File: src/rtl/elm_pkg.sv
// elm_pkg: state encoding and default sizing shared by the ELM MAC sequencer and its index counter.
package elm_pkg;
  typedef enum logic [2:0] {S_IDLE, S_CLR, S_ACC, S_ACT, S_WR, S_DONE} state_e;
  localparam int N_IN_DEF    = 9;
  localparam int N_HID_DEF   = 16;
  localparam int ACT_LAT_DEF = 2;
  localparam int IDX_W       = 4;
endpackage

File: src/rtl/elm_idx_cnt.sv
// elm_idx_cnt: 0..MAX index counter with enable, synchronous clear and terminal-count flag.
module elm_idx_cnt import elm_pkg::*; #(
  parameter int MAX = 8
) (
  input  logic             clk,
  input  logic             rst,
  input  logic             en_i,
  input  logic             clr_i,
  output logic [IDX_W-1:0] cnt_o,
  output logic             tc_o
);
  localparam logic [IDX_W-1:0] LAST = IDX_W'(MAX);
  logic [IDX_W-1:0] cnt_q, cnt_d;
  assign tc_o  = cnt_q == LAST;
  assign cnt_o = cnt_q;
  // an enabled step at the terminal value returns to zero instead of overrunning the range
  assign cnt_d = clr_i ? '0 : en_i ? (tc_o ? '0 : cnt_q + 1'b1) : cnt_q;
  always_ff @(posedge clk or negedge rst)
    if (!rst) cnt_q <= '0;
    else      cnt_q <= cnt_d;
endmodule

File: src/rtl/elm_mac_seq.sv
// elm_mac_seq: sequences CLR/ACC/ACT/WR per hidden neuron of an ELM hidden layer.
// Outputs are decoded from registered state; mac_en additionally gates on in_ready.
module elm_mac_seq import elm_pkg::*; #(
  parameter int N_IN    = N_IN_DEF,
  parameter int N_HID   = N_HID_DEF,
  parameter int ACT_LAT = ACT_LAT_DEF
) (
  input  logic             clk,
  input  logic             rst,
  input  logic             start,
  input  logic             abort,
  input  logic             in_ready,
  input  logic             wr_ack,
  output logic             busy,
  output logic             done,
  output logic [IDX_W-1:0] in_idx,
  output logic [IDX_W-1:0] hid_idx,
  output logic             mac_clr,
  output logic             mac_en,
  output logic             act_en,
  output logic             wr_en
);
  state_e     state_q, state_d;
  logic [2:0] act_q, act_d;
  logic       in_tc, hid_tc, act_last;
  assign act_last = act_q == 3'(ACT_LAT - 1);
  always_comb begin
    state_d = state_q;
    case (state_q)
      S_IDLE:  state_d = start ? S_CLR : S_IDLE;
      S_CLR:   state_d = S_ACC;
      S_ACC:   state_d = (in_ready && in_tc) ? S_ACT : S_ACC;
      S_ACT:   state_d = act_last ? S_WR : S_ACT;
      S_WR:    state_d = wr_ack ? (hid_tc ? S_DONE : S_CLR) : S_WR;
      default: state_d = S_IDLE;
    endcase
    if (abort) state_d = S_IDLE;
  end
  assign act_d = (state_q == S_ACT && !act_last) ? act_q + 3'd1 : '0;
  always_ff @(posedge clk or negedge rst)
    if (!rst) begin
      state_q <= S_IDLE;
      act_q   <= '0;
    end else begin
      state_q <= state_d;
      act_q   <= act_d;
    end
  elm_idx_cnt #(.MAX(N_IN - 1)) u_in_cnt (
    .clk   (clk),
    .rst   (rst),
    .en_i  (state_q == S_ACC && in_ready),
    .clr_i (abort || state_q == S_IDLE),
    .cnt_o (in_idx),
    .tc_o  (in_tc)
  );
  // the last neuron's ack leaves hid_idx in place; DONE clears it for the next run
  elm_idx_cnt #(.MAX(N_HID - 1)) u_hid_cnt (
    .clk   (clk),
    .rst   (rst),
    .en_i  (state_q == S_WR && wr_ack && !hid_tc),
    .clr_i (abort || state_q == S_IDLE || state_q == S_DONE),
    .cnt_o (hid_idx),
    .tc_o  (hid_tc)
  );
  assign busy    = state_q != S_IDLE;
  assign done    = state_q == S_DONE;
  assign mac_clr = state_q == S_CLR;
  assign mac_en  = state_q == S_ACC && in_ready;
  assign act_en  = state_q == S_ACT && act_q == '0;
  assign wr_en   = state_q == S_WR;
endmodule
File: config.mk
export PLATFORM = ihp-sg13g2
export DESIGN_NAME = elm_mac_seq
export DESIGN_NICKNAME = d
export VERILOG_FILES = /design/src/rtl/elm_pkg.sv /design/src/rtl/elm_idx_cnt.sv /design/src/rtl/elm_mac_seq.sv
export SDC_FILE = /design/constraint.sdc
export NUM_CORES = 1
export LEC_CHECK = 0
export ABC_AREA = 1
export BUFFER_PORTS_ARGS = -buffer_cell sg13g2_buf_4
export CAP_MARGIN = 30
export CORE_MARGIN = 24
export CORE_UTILIZATION = 23
export DETAILED_ROUTE_END_ITERATION = 8
export PLACE_DENSITY = 0.52
export SYNTH_ARGS = -nofsm -noshare
export SYNTH_HDL_FRONTEND = slang
export SYNTH_SLANG_ARGS = --single-unit
export TNS_END_PERCENT = 50
File: constraint.sdc
create_clock -name clk -period 1 [get_ports clk]
set_input_delay 0.15 -clock clk [delete_from_list [all_inputs] [get_ports clk]]
set_output_delay 0.15 -clock clk [all_outputs]
set_load 0.01 [all_outputs]
==> results of run 1 <==
==> state kept, by name, indices dropped and copies added, names as in the netlist <==
name             cells
act_q                3
state_q              3
u_in_cnt.cnt_o       4
u_hid_cnt.cnt_o      4
==> cells by family after synthesis <==
group	after synthesis	share of synthesized area, %
AOI/OAI and AO/OA	5	3.197
xor gates and xnor gates	3	3.069
buffers and inverters	17	6.777
and+or+nand+nor	66	38.62
DFF	14	48.34
==> through the flow <==
step                power, mW  setup WS (ns)  utilization (%)
detailed placement     0.8739         0.1310            28.93
floorplan              0.8245         0.2284                -
finish                  1.101        0.04401            31.14
global route            1.147       -0.04828            31.14
global placement       0.8732         0.1543            28.93
CTS                     1.101       -0.01558            29.97
==> repair_timing <==
item | 4_1_cts | 5_1_grt
pin swaps | 0 | 4
setup buffers | 1 | 6
setup endpoints to repair | 2 | 3
gates resized for setup | 1 | 8
==> where the power goes <==
| group | switching [mW] | internal (mW) |
|---|---|---|
| Clock | 0.114 | 0.111 |
| Combinational | 0.0535 | 0.0461 |
| Sequential | 0.00800 | 0.768 |
| Total | 0.176 | 0.925 |
==> per-layer routing <==
layer	up-vias	GRT usage, %	share of wire, %
Metal4	0	0	0.50
Metal3	4	4.546	47
Metal2	312	5.874	53
Metal1	401	-	-
Metal5	-	0	0
==> cell type report <==
class                      count  area [sq um]
multi-input combinational     74         647.7
sequential                    14         691.3
clock buffer                   3         43.55
fill                         419          4073
inverter                      17         107.1
timing repair buffer          28         352.0
==> final timing paths <==
check                                          end                from  cells after the start
worst max register to register  u_hid_cnt.cnt_o[0]          state_q[2]                      7
max in group asynchronous        u_in_cnt.cnt_o[2]                 rst                      2
min in group asynchronous       u_hid_cnt.cnt_o[3]                 rst                      1
worst min-delay path                    state_q[2]               abort                      2
worst max-delay path                        act_en          state_q[2]                      4
worst min register to register  u_hid_cnt.cnt_o[2]  u_hid_cnt.cnt_o[2]                      2
==> cell usage in the layout (no fill, tap or decap), types with 3 or more instances in the layout <==
cell type,count
nor3_1,6
nand3_1,8
nor2_1,16
buf_1,8
nor2b_1,3
dfrbpq_2,3
nor2_2,3
buf_4,21
dfrbpq_1,11
a21oi_1,5
inv_1,13
nand2_1,24
==> impl_metrics.toml, run 1 <==
[sta]
setup_viol = 0
grt_setup_unrepaired = "true"
fmax_mhz = 1046
slew_viol_final = 0
relSlewSlack_pct = 92.96
finalSetupTns_ns = 0
skew_ns = 0.003144
tightest_slew_ns = 0.1766
drv_fanout = 0
hold_slack_ns = 0.1071
period_needed_ns = 0.9560
min_period_over_period_pct = 95.60
hold_viol = 0

[setup_path]
cp-end-kind = "primary output"
cp_slowest_stage_delay_ns = 0.21
critPathLaunchType = "register"
rrSetupSlack_ns = 0.09
path_cells = "inv_4 > nand3_1 > nor4_2 > buf_4"
critical_path.max_fanout = 3
critPathRequiredTime_ns = 0.85
crit_arrival_ns = 0.81
path_buf_inv = 2
cp_top_family = "simple AND/OR/NAND/NOR gates"
slowest_stage = "dfrbpq_2"
criticalPathCategory = "reg -> out"

[drt]
route.metal4.wl_um = 15
wl_per_cell_um = 21.88
drt_iter0_drc = 28
via_per_inst = 5.272
first_pass_iters = 4
drc = 0
wl_metal3_mm = 1.391
via_count = 717
antenna_left = 0
wl_metal2_mm = 1.569
drt-total-wl_mm = 2.976

[floorplanning]
n_tap_cell = 0
dieArea_sq_mm = 0.01601
core_sq_mm = 0.005915
initial_core_util_pct = 23.99
die-width_um = 126.5
die_y_um = 126.5
std_cell_rows = 20
io_pins = 20

[logic_synthesis]
synth_largest_area_cell = "dfrbpq_1"
syn-cell-area_sq_mm = 0.001419
synth_seq_cells = 14
synth_flop_cell = "dfrbpq_1"
yosysWarnings = 1
synth_fp_nets = 111
synthTopCellsByArea = "dfrbpq_1 (48%), nand2_1 (12%), nor2_1 (8.2%)"
synth_commonest_cells = "nand2_1 (24), nor2_1 (16), inv_1 (15)"
synthDominantCellAreaShare_pct = 48.34
synth.most_common_cell = "nand2_1"
ys_types = 17
avgSynthCellArea_sq_um = 13.51
synth_cells = 105
ys_seq_area_share_pct = 48.34

[placement]
io_buffers = 19
hpwl_mm = 2.412
placedInstanceArea_sq_mm = 0.001711
dp_cells = 126
place.gp.congestion = 0.5241

[power]
vdd_drop_max_mv = 8.898
cellLeakagePower_nw = 258.8
powerDensity_mw_per_mm2 = 597.7

[clocking]
numClockSinks = 14
cts_root_buf = "buf_4"
cts_tree = "done"
clk_latency_ns = 0.18
clockBufferDepth = 2
cts-htree-levels = 1
numCtsBuffers = 3
clk_pin_slew_ns = 0.05
holdBufCountCts = 0

[flow_run]
drv_cap = 0

[grt]
grt_pass1_wl_mm = 4.428
track_usage_pct = 2.571
overflow = 0
antenna_found_initial = 0
grt_max_degree = 9
grt_pass1_vias = 695

[layout]
fin_nets = 144
syn2layout_area_growth_pct = 29.80
n_antenna_cell = 0
final_area_sq_mm = 0.001842
drive_gt1_share_pct = 27.21
final_cell_count_no_fill = 136

[status]
status = "complete, no violations"

[worst_hold_path]
min_path_type = "in -> reg"
(Power assumes the default switching activity.)
==> run 2, diff against run 1 <==
--- a/config.mk
+++ b/config.mk
@@ -12,6 +12,7 @@
 export CORE_UTILIZATION = 23
 export DETAILED_ROUTE_END_ITERATION = 8
 export PLACE_DENSITY = 0.52
+export RECOVER_POWER = 50
 export SYNTH_ARGS = -nofsm -noshare
 export SYNTH_HDL_FRONTEND = slang
 export SYNTH_SLANG_ARGS = --single-unit
==> run 2 against run 1 <==
Hold slack barely moved. Critical path depth is the same. Combinational power shrank 2%. Non-clock buffer count unchanged. Routed wire length increased by 0.30%. Total power shrank 0.11%. Register-to-register slack about the same. Die area is the same. Sequential cell count unchanged.
==> impl_metrics.toml, run 2 (synthesis gave the netlist of run 1 again) <==
[status]
status = "complete, no violations"

[grt]
overflow = 0
grt_pass1_vias = 695
antenna_found_initial = 0
track_usage_pct = 2.571
grt_max_degree = 9
grt_pass1_wl_mm = 4.428

[layout]
fin_nets = 144
layout_commonest_cell = "nand2_1"
n_antenna_cell = 0
fillCellCount = 422
final_area_sq_mm = 0.001825
syn2layout_area_growth_pct = 28.64
drive_gt1_share_pct = 21.32
layout_common_cells = "nand2_1 (24), nor2_1 (16), buf_4 (14)"
fin_util_pct = 30.86

[floorplanning]
io_pins = 20
dieArea_sq_mm = 0.01601
n_tap_cell = 0
core_sq_mm = 0.005915
initial_core_util_pct = 23.99
die_y_um = 126.5
std_cell_rows = 20
die-width_um = 126.5

[power]
comb_power_share_pct = 8.9
vdd_drop_max_mv = 8.884
power_frac_clock_pct = 20.6
p_int_uw = 922.9
switchingPower_uw = 176.5
switching_share_pct = 16.05
sequentialPowerShare_pct = 70.5
cellLeakagePower_nw = 258.1
powerDensity_mw_per_mm2 = 602.4

[drt]
drt_iter0_drc = 33
antenna_left = 0
drc = 0
via_count = 714
via_per_inst = 5.250
first_pass_iters = 3
drt-total-wl_mm = 2.985
wl_per_cell_um = 21.95

[setup_path]
critical_path.max_fanout = 3
critPathRequiredTime_ns = 0.85
cp-end-kind = "primary output"
crit_arrival_ns = 0.81
critPathLaunchType = "register"
criticalPathCategory = "reg -> out"

[placement]
io_buffers = 19
place.gp.congestion = 0.5241
hpwl_mm = 2.412
placedInstanceArea_sq_mm = 0.001711

[sta]
min_period_over_period_pct = 95.59
setup_viol = 0
skew_ns = 0.004098
drv_fanout = 0
fmax_mhz = 1046
period_needed_ns = 0.9559
grt_setup_unrepaired = "true"
tightest_slew_ns = 0.2401
finalSetupTns_ns = 0
hold_viol = 0
slew_viol_final = 0
relSlewSlack_pct = 90.43

[clocking]
numClockSinks = 14
numCtsBuffers = 3
clk_pin_slew_ns = 0.05
clk_latency_ns = 0.18
cts_root_buf = "buf_4"
cts-htree-levels = 1
cts_tree = "done"
clockBufferDepth = 2
holdBufCountCts = 0

[worst_hold_path]
min_path_type = "in -> reg"

[flow_run]
drv_cap = 0
==> run 2: critical path, stage by stage (launching register included) <==
cell	delay, ns
dfrbpq_2	0.21
inv_4	0.03
nand3_1	0.12
nor4_2	0.15
buf_4	0.13
==> run 2: power by group through the flow <==
stage / Sequential [mW] / Combinational [mW] / Clock (mW)
finish: 0.776 / 0.0978 / 0.226
global placement: 0.783 / 0.0905 / 0
detailed placement: 0.783 / 0.0910 / 0
floorplan: 0.782 / 0.0425 / 0
global route: 0.775 / 0.108 / 0.263
CTS: 0.771 / 0.0925 / 0.238
==> run 2: worst paths after layout <==
check | start | end | slack, ns | depth (start not counted)
max in group asynchronous | rst | u_in_cnt.cnt_o[3] | 0.40 | 2
worst max-delay path | state_q[2] | act_en | 0.04 | 4
worst max register to register | state_q[2] | u_hid_cnt.cnt_o[0] | 0.09 | 7
worst min-delay path | abort | state_q[2] | 0.11 | 2
min in group asynchronous | rst | u_hid_cnt.cnt_o[2] | 0.29 | 1
worst min register to register | u_hid_cnt.cnt_o[2] | u_hid_cnt.cnt_o[2] | 0.29 | 2
==> run 2: stage by stage <==
stage | setup WS [ns] | cells | hold slack, ns | power [mW]
after global routing | -0.04828 | 136 | 0.09816 | 1.146
after detailed placement | 0.1310 | 126 | 0.2891 | 0.8739
after CTS | -0.01558 | 130 | 0.1016 | 1.101
after global placement | 0.1543 | 126 | 0.2883 | 0.8732
after floorplan | 0.2284 | 105 | 0.2027 | 0.8245
final | 0.04407 | 136 | 0.1071 | 1.100
==> run 2: repair_timing <==
| item | 4_1_cts | 5_1_grt |
|---|---|---|
| pin swaps | 0 | 4 |
| endpoints found under the setup margin | 2 | 3 |
| setup buffers | 1 | 6 |
| gates resized for setup | 1 | 8 |
==> run 2: per-layer routing <==
metal | wire (um) | vias to the layer above | part of all wire, % | GRT usage [%]
Metal2 | 1576 | 311 | 53 | 5.874
Metal3 | 1400 | 2 | 47 | 4.546
Metal4 | 8 | 0 | 0.27 | 0
Metal5 | 0 | - | 0 | 0
Metal1 | - | 401 | - | -
==> run 2: final cells by class <==
type / instances / area [sq um] / share of cell area (%)
Sequential cell: 14 / 691.3 / 37.87
Multi-Input combinational cell: 74 / 647.7 / 35.49
Timing Repair Buffer: 28 / 335.7 / 18.39
Inverter: 17 / 107.1 / 5.865
Clock buffer: 3 / 43.55 / 2.386
==> run 3, diff against run 2 <==
==> constraint.sdc (replaced) <==
create_clock -name clk -period 1 [get_ports clk]
set_input_delay 0.15 -clock clk [delete_from_list [all_inputs] [get_ports clk]]
set_output_delay 0.15 -clock clk [all_outputs]
set_load 0.005 [all_outputs]
==> run 3 against run 2 <==
Die area did not move. Count of clock-buffer cells in the layout did not move. Clock skew fell by 0.0012 ns. Utilization shrank 0.49 points. Largest power group unchanged. Routed wire length shrank 6.7%. Critical path type unchanged. Non-clock buffer count shrank 4. Register-to-register slack improved by 0.02 ns. Global-route usage down 0.057 points.
==> impl_metrics.toml, run 3 (synthesis gave the netlist of run 1 again) <==
[layout]
multi_input_area_sq_um = 655.0
fin_nets = 140
n_antenna_cell = 0
regArea_sq_um = 691.3
syn2layout_area_growth_pct = 26.60
layout_commonest_cell = "nand2_1"
layout_common_cells = "nand2_1 (24), nor2_1 (16), buf_4 (16)"
fillCellCount = 421
drive_gt1_share_pct = 22.73
final_area_sq_mm = 0.001796

[drt]
via_count = 715
via_per_inst = 5.417
wl_metal2_mm = 1.324
drc = 0
route.metal4.wl_um = 57
wl_per_cell_um = 21.10
first_pass_iters = 6
antenna_left = 0
drt-total-wl_mm = 2.785
drt_iter0_drc = 23
wl_metal3_mm = 1.403

[power]
powerDensity_mw_per_mm2 = 603.9
cellLeakagePower_nw = 261.0
vdd_drop_max_mv = 6.498
finalPower_mw = 1.085

[flow_run]
drv_cap = 0

[worst_hold_path]
hold_start = "abort"
min_path_type = "in -> reg"
hold_end = "state_q[2]"
hold_depth = 2

[setup_path]
rrSetupSlack_ns = 0.11
crit_arrival_ns = 0.77
critical_path.max_fanout = 5
critPathRequiredTime_ns = 0.85
timing.rr.end = "u_hid_cnt.cnt_o[1]"
cp-end-kind = "primary output"
criticalPathCategory = "reg -> out"
rr_worst_depth = 6
rr_startpoint = "u_hid_cnt.cnt_o[0]"
critPathLaunchType = "register"

[clocking]
clk_pin_slew_ns = 0.05
cts_root_buf = "buf_4"
cts-htree-levels = 1
numCtsBuffers = 3
cts_tree = "done"
numClockSinks = 14
holdBufCountCts = 0
clockBufferDepth = 2
clk_latency_ns = 0.17

[sta]
hold_viol = 0
skew_ns = 0.002916
drv_fanout = 0
min_period_over_period_pct = 92.44
setup_viol = 0
fmax_mhz = 1082
period_needed_ns = 0.9244
relSlewSlack_pct = 90.96
grt_setup_unrepaired = "true"
slew_viol_final = 0
tightest_slew_ns = 0.2266

[status]
status = "complete, no violations"

[placement]
io_buffers = 19
hpwl_mm = 2.306
placedInstanceArea_sq_mm = 0.001711
place.gp.congestion = 0.5239

[grt]
overflow = 0
grt_max_degree = 9
track_usage_pct = 2.514
antenna_found_initial = 0
grt_pass1_vias = 741
grt_pass1_wl_mm = 4.420

[floorplanning]
die-width_um = 126.5
dieArea_sq_mm = 0.01601
io_pins = 20
die_y_um = 126.5
std_cell_rows = 20
initial_core_util_pct = 23.99
core_sq_mm = 0.005915
n_tap_cell = 0
run 3: cell count changes in the layout (fill, tap and decap cells not counted):
cell,before,now
nor3_1,6,5
nor3_2,1,2
buf_4,14,16
buf_1,11,6
buf_8,1,0
inv_1,13,14
inv_4,2,1
run 3: critical path, cell delays in order, from the launching register on:
cell and delay, ns:
dfrbpq_2 0.22, inv_4 0.04, nand3_1 0.11, nor4_2 0.11, buf_4 0.12
run 3: power by group:
group          total, mW  switching [mW]  internal, mW
combinational     0.0900          0.0497        0.0403
sequential         0.774         0.00647         0.768
clock              0.220           0.110         0.111
run 3: per-stage QoR:
stage          setup WS (ns)  std cells  util (%)  hold WS (ns)  setup TNS [ns]
2_1_floorplan         0.2491        105         -        0.2027               0
3_3_place_gp          0.1517        126     28.93        0.2879               0
3_5_place_dp          0.1352        126     28.93        0.2881               0
4_1_cts              0.01545        131     30.09        0.1014               0
5_1_grt             -0.01217        132     30.37       0.09703        -0.03444
6_report             0.07564        132     30.37        0.1061               0
run 3: cell type report:
class | count | share of cell area, %
multi-input cells | 74 | 36.46
flip-flops and latches | 14 | 38.48
inverters | 17 | 5.657
clock buffers | 3 | 2.424
repair buffers | 24 | 16.97
run 3: how the worst max path moves through the flow:
stage                  startpoint                  to
6_report               state_q[2]              act_en
5_1_grt                state_q[2]              act_en
4_1_cts                state_q[2]              act_en
3_5_place_dp   u_hid_cnt.cnt_o[0]  u_hid_cnt.cnt_o[0]
3_3_place_gp           state_q[0]  u_hid_cnt.cnt_o[1]
2_1_floorplan          state_q[0]  u_hid_cnt.cnt_o[1]
run 3: routing by layer:
metal	GRT usage [%]	part of all wire, %	up-vias
Metal1	-	-	393
Metal2	5.374	48	311
Metal3	4.726	50	11
Metal4	0	2.0	0
Metal5	0	0	-
run 3: repair_timing:
action,4_1_cts,5_1_grt
gates resized for setup,1,6
endpoints found under the setup margin,2,6
pin swaps,1,2
setup buffers,2,1
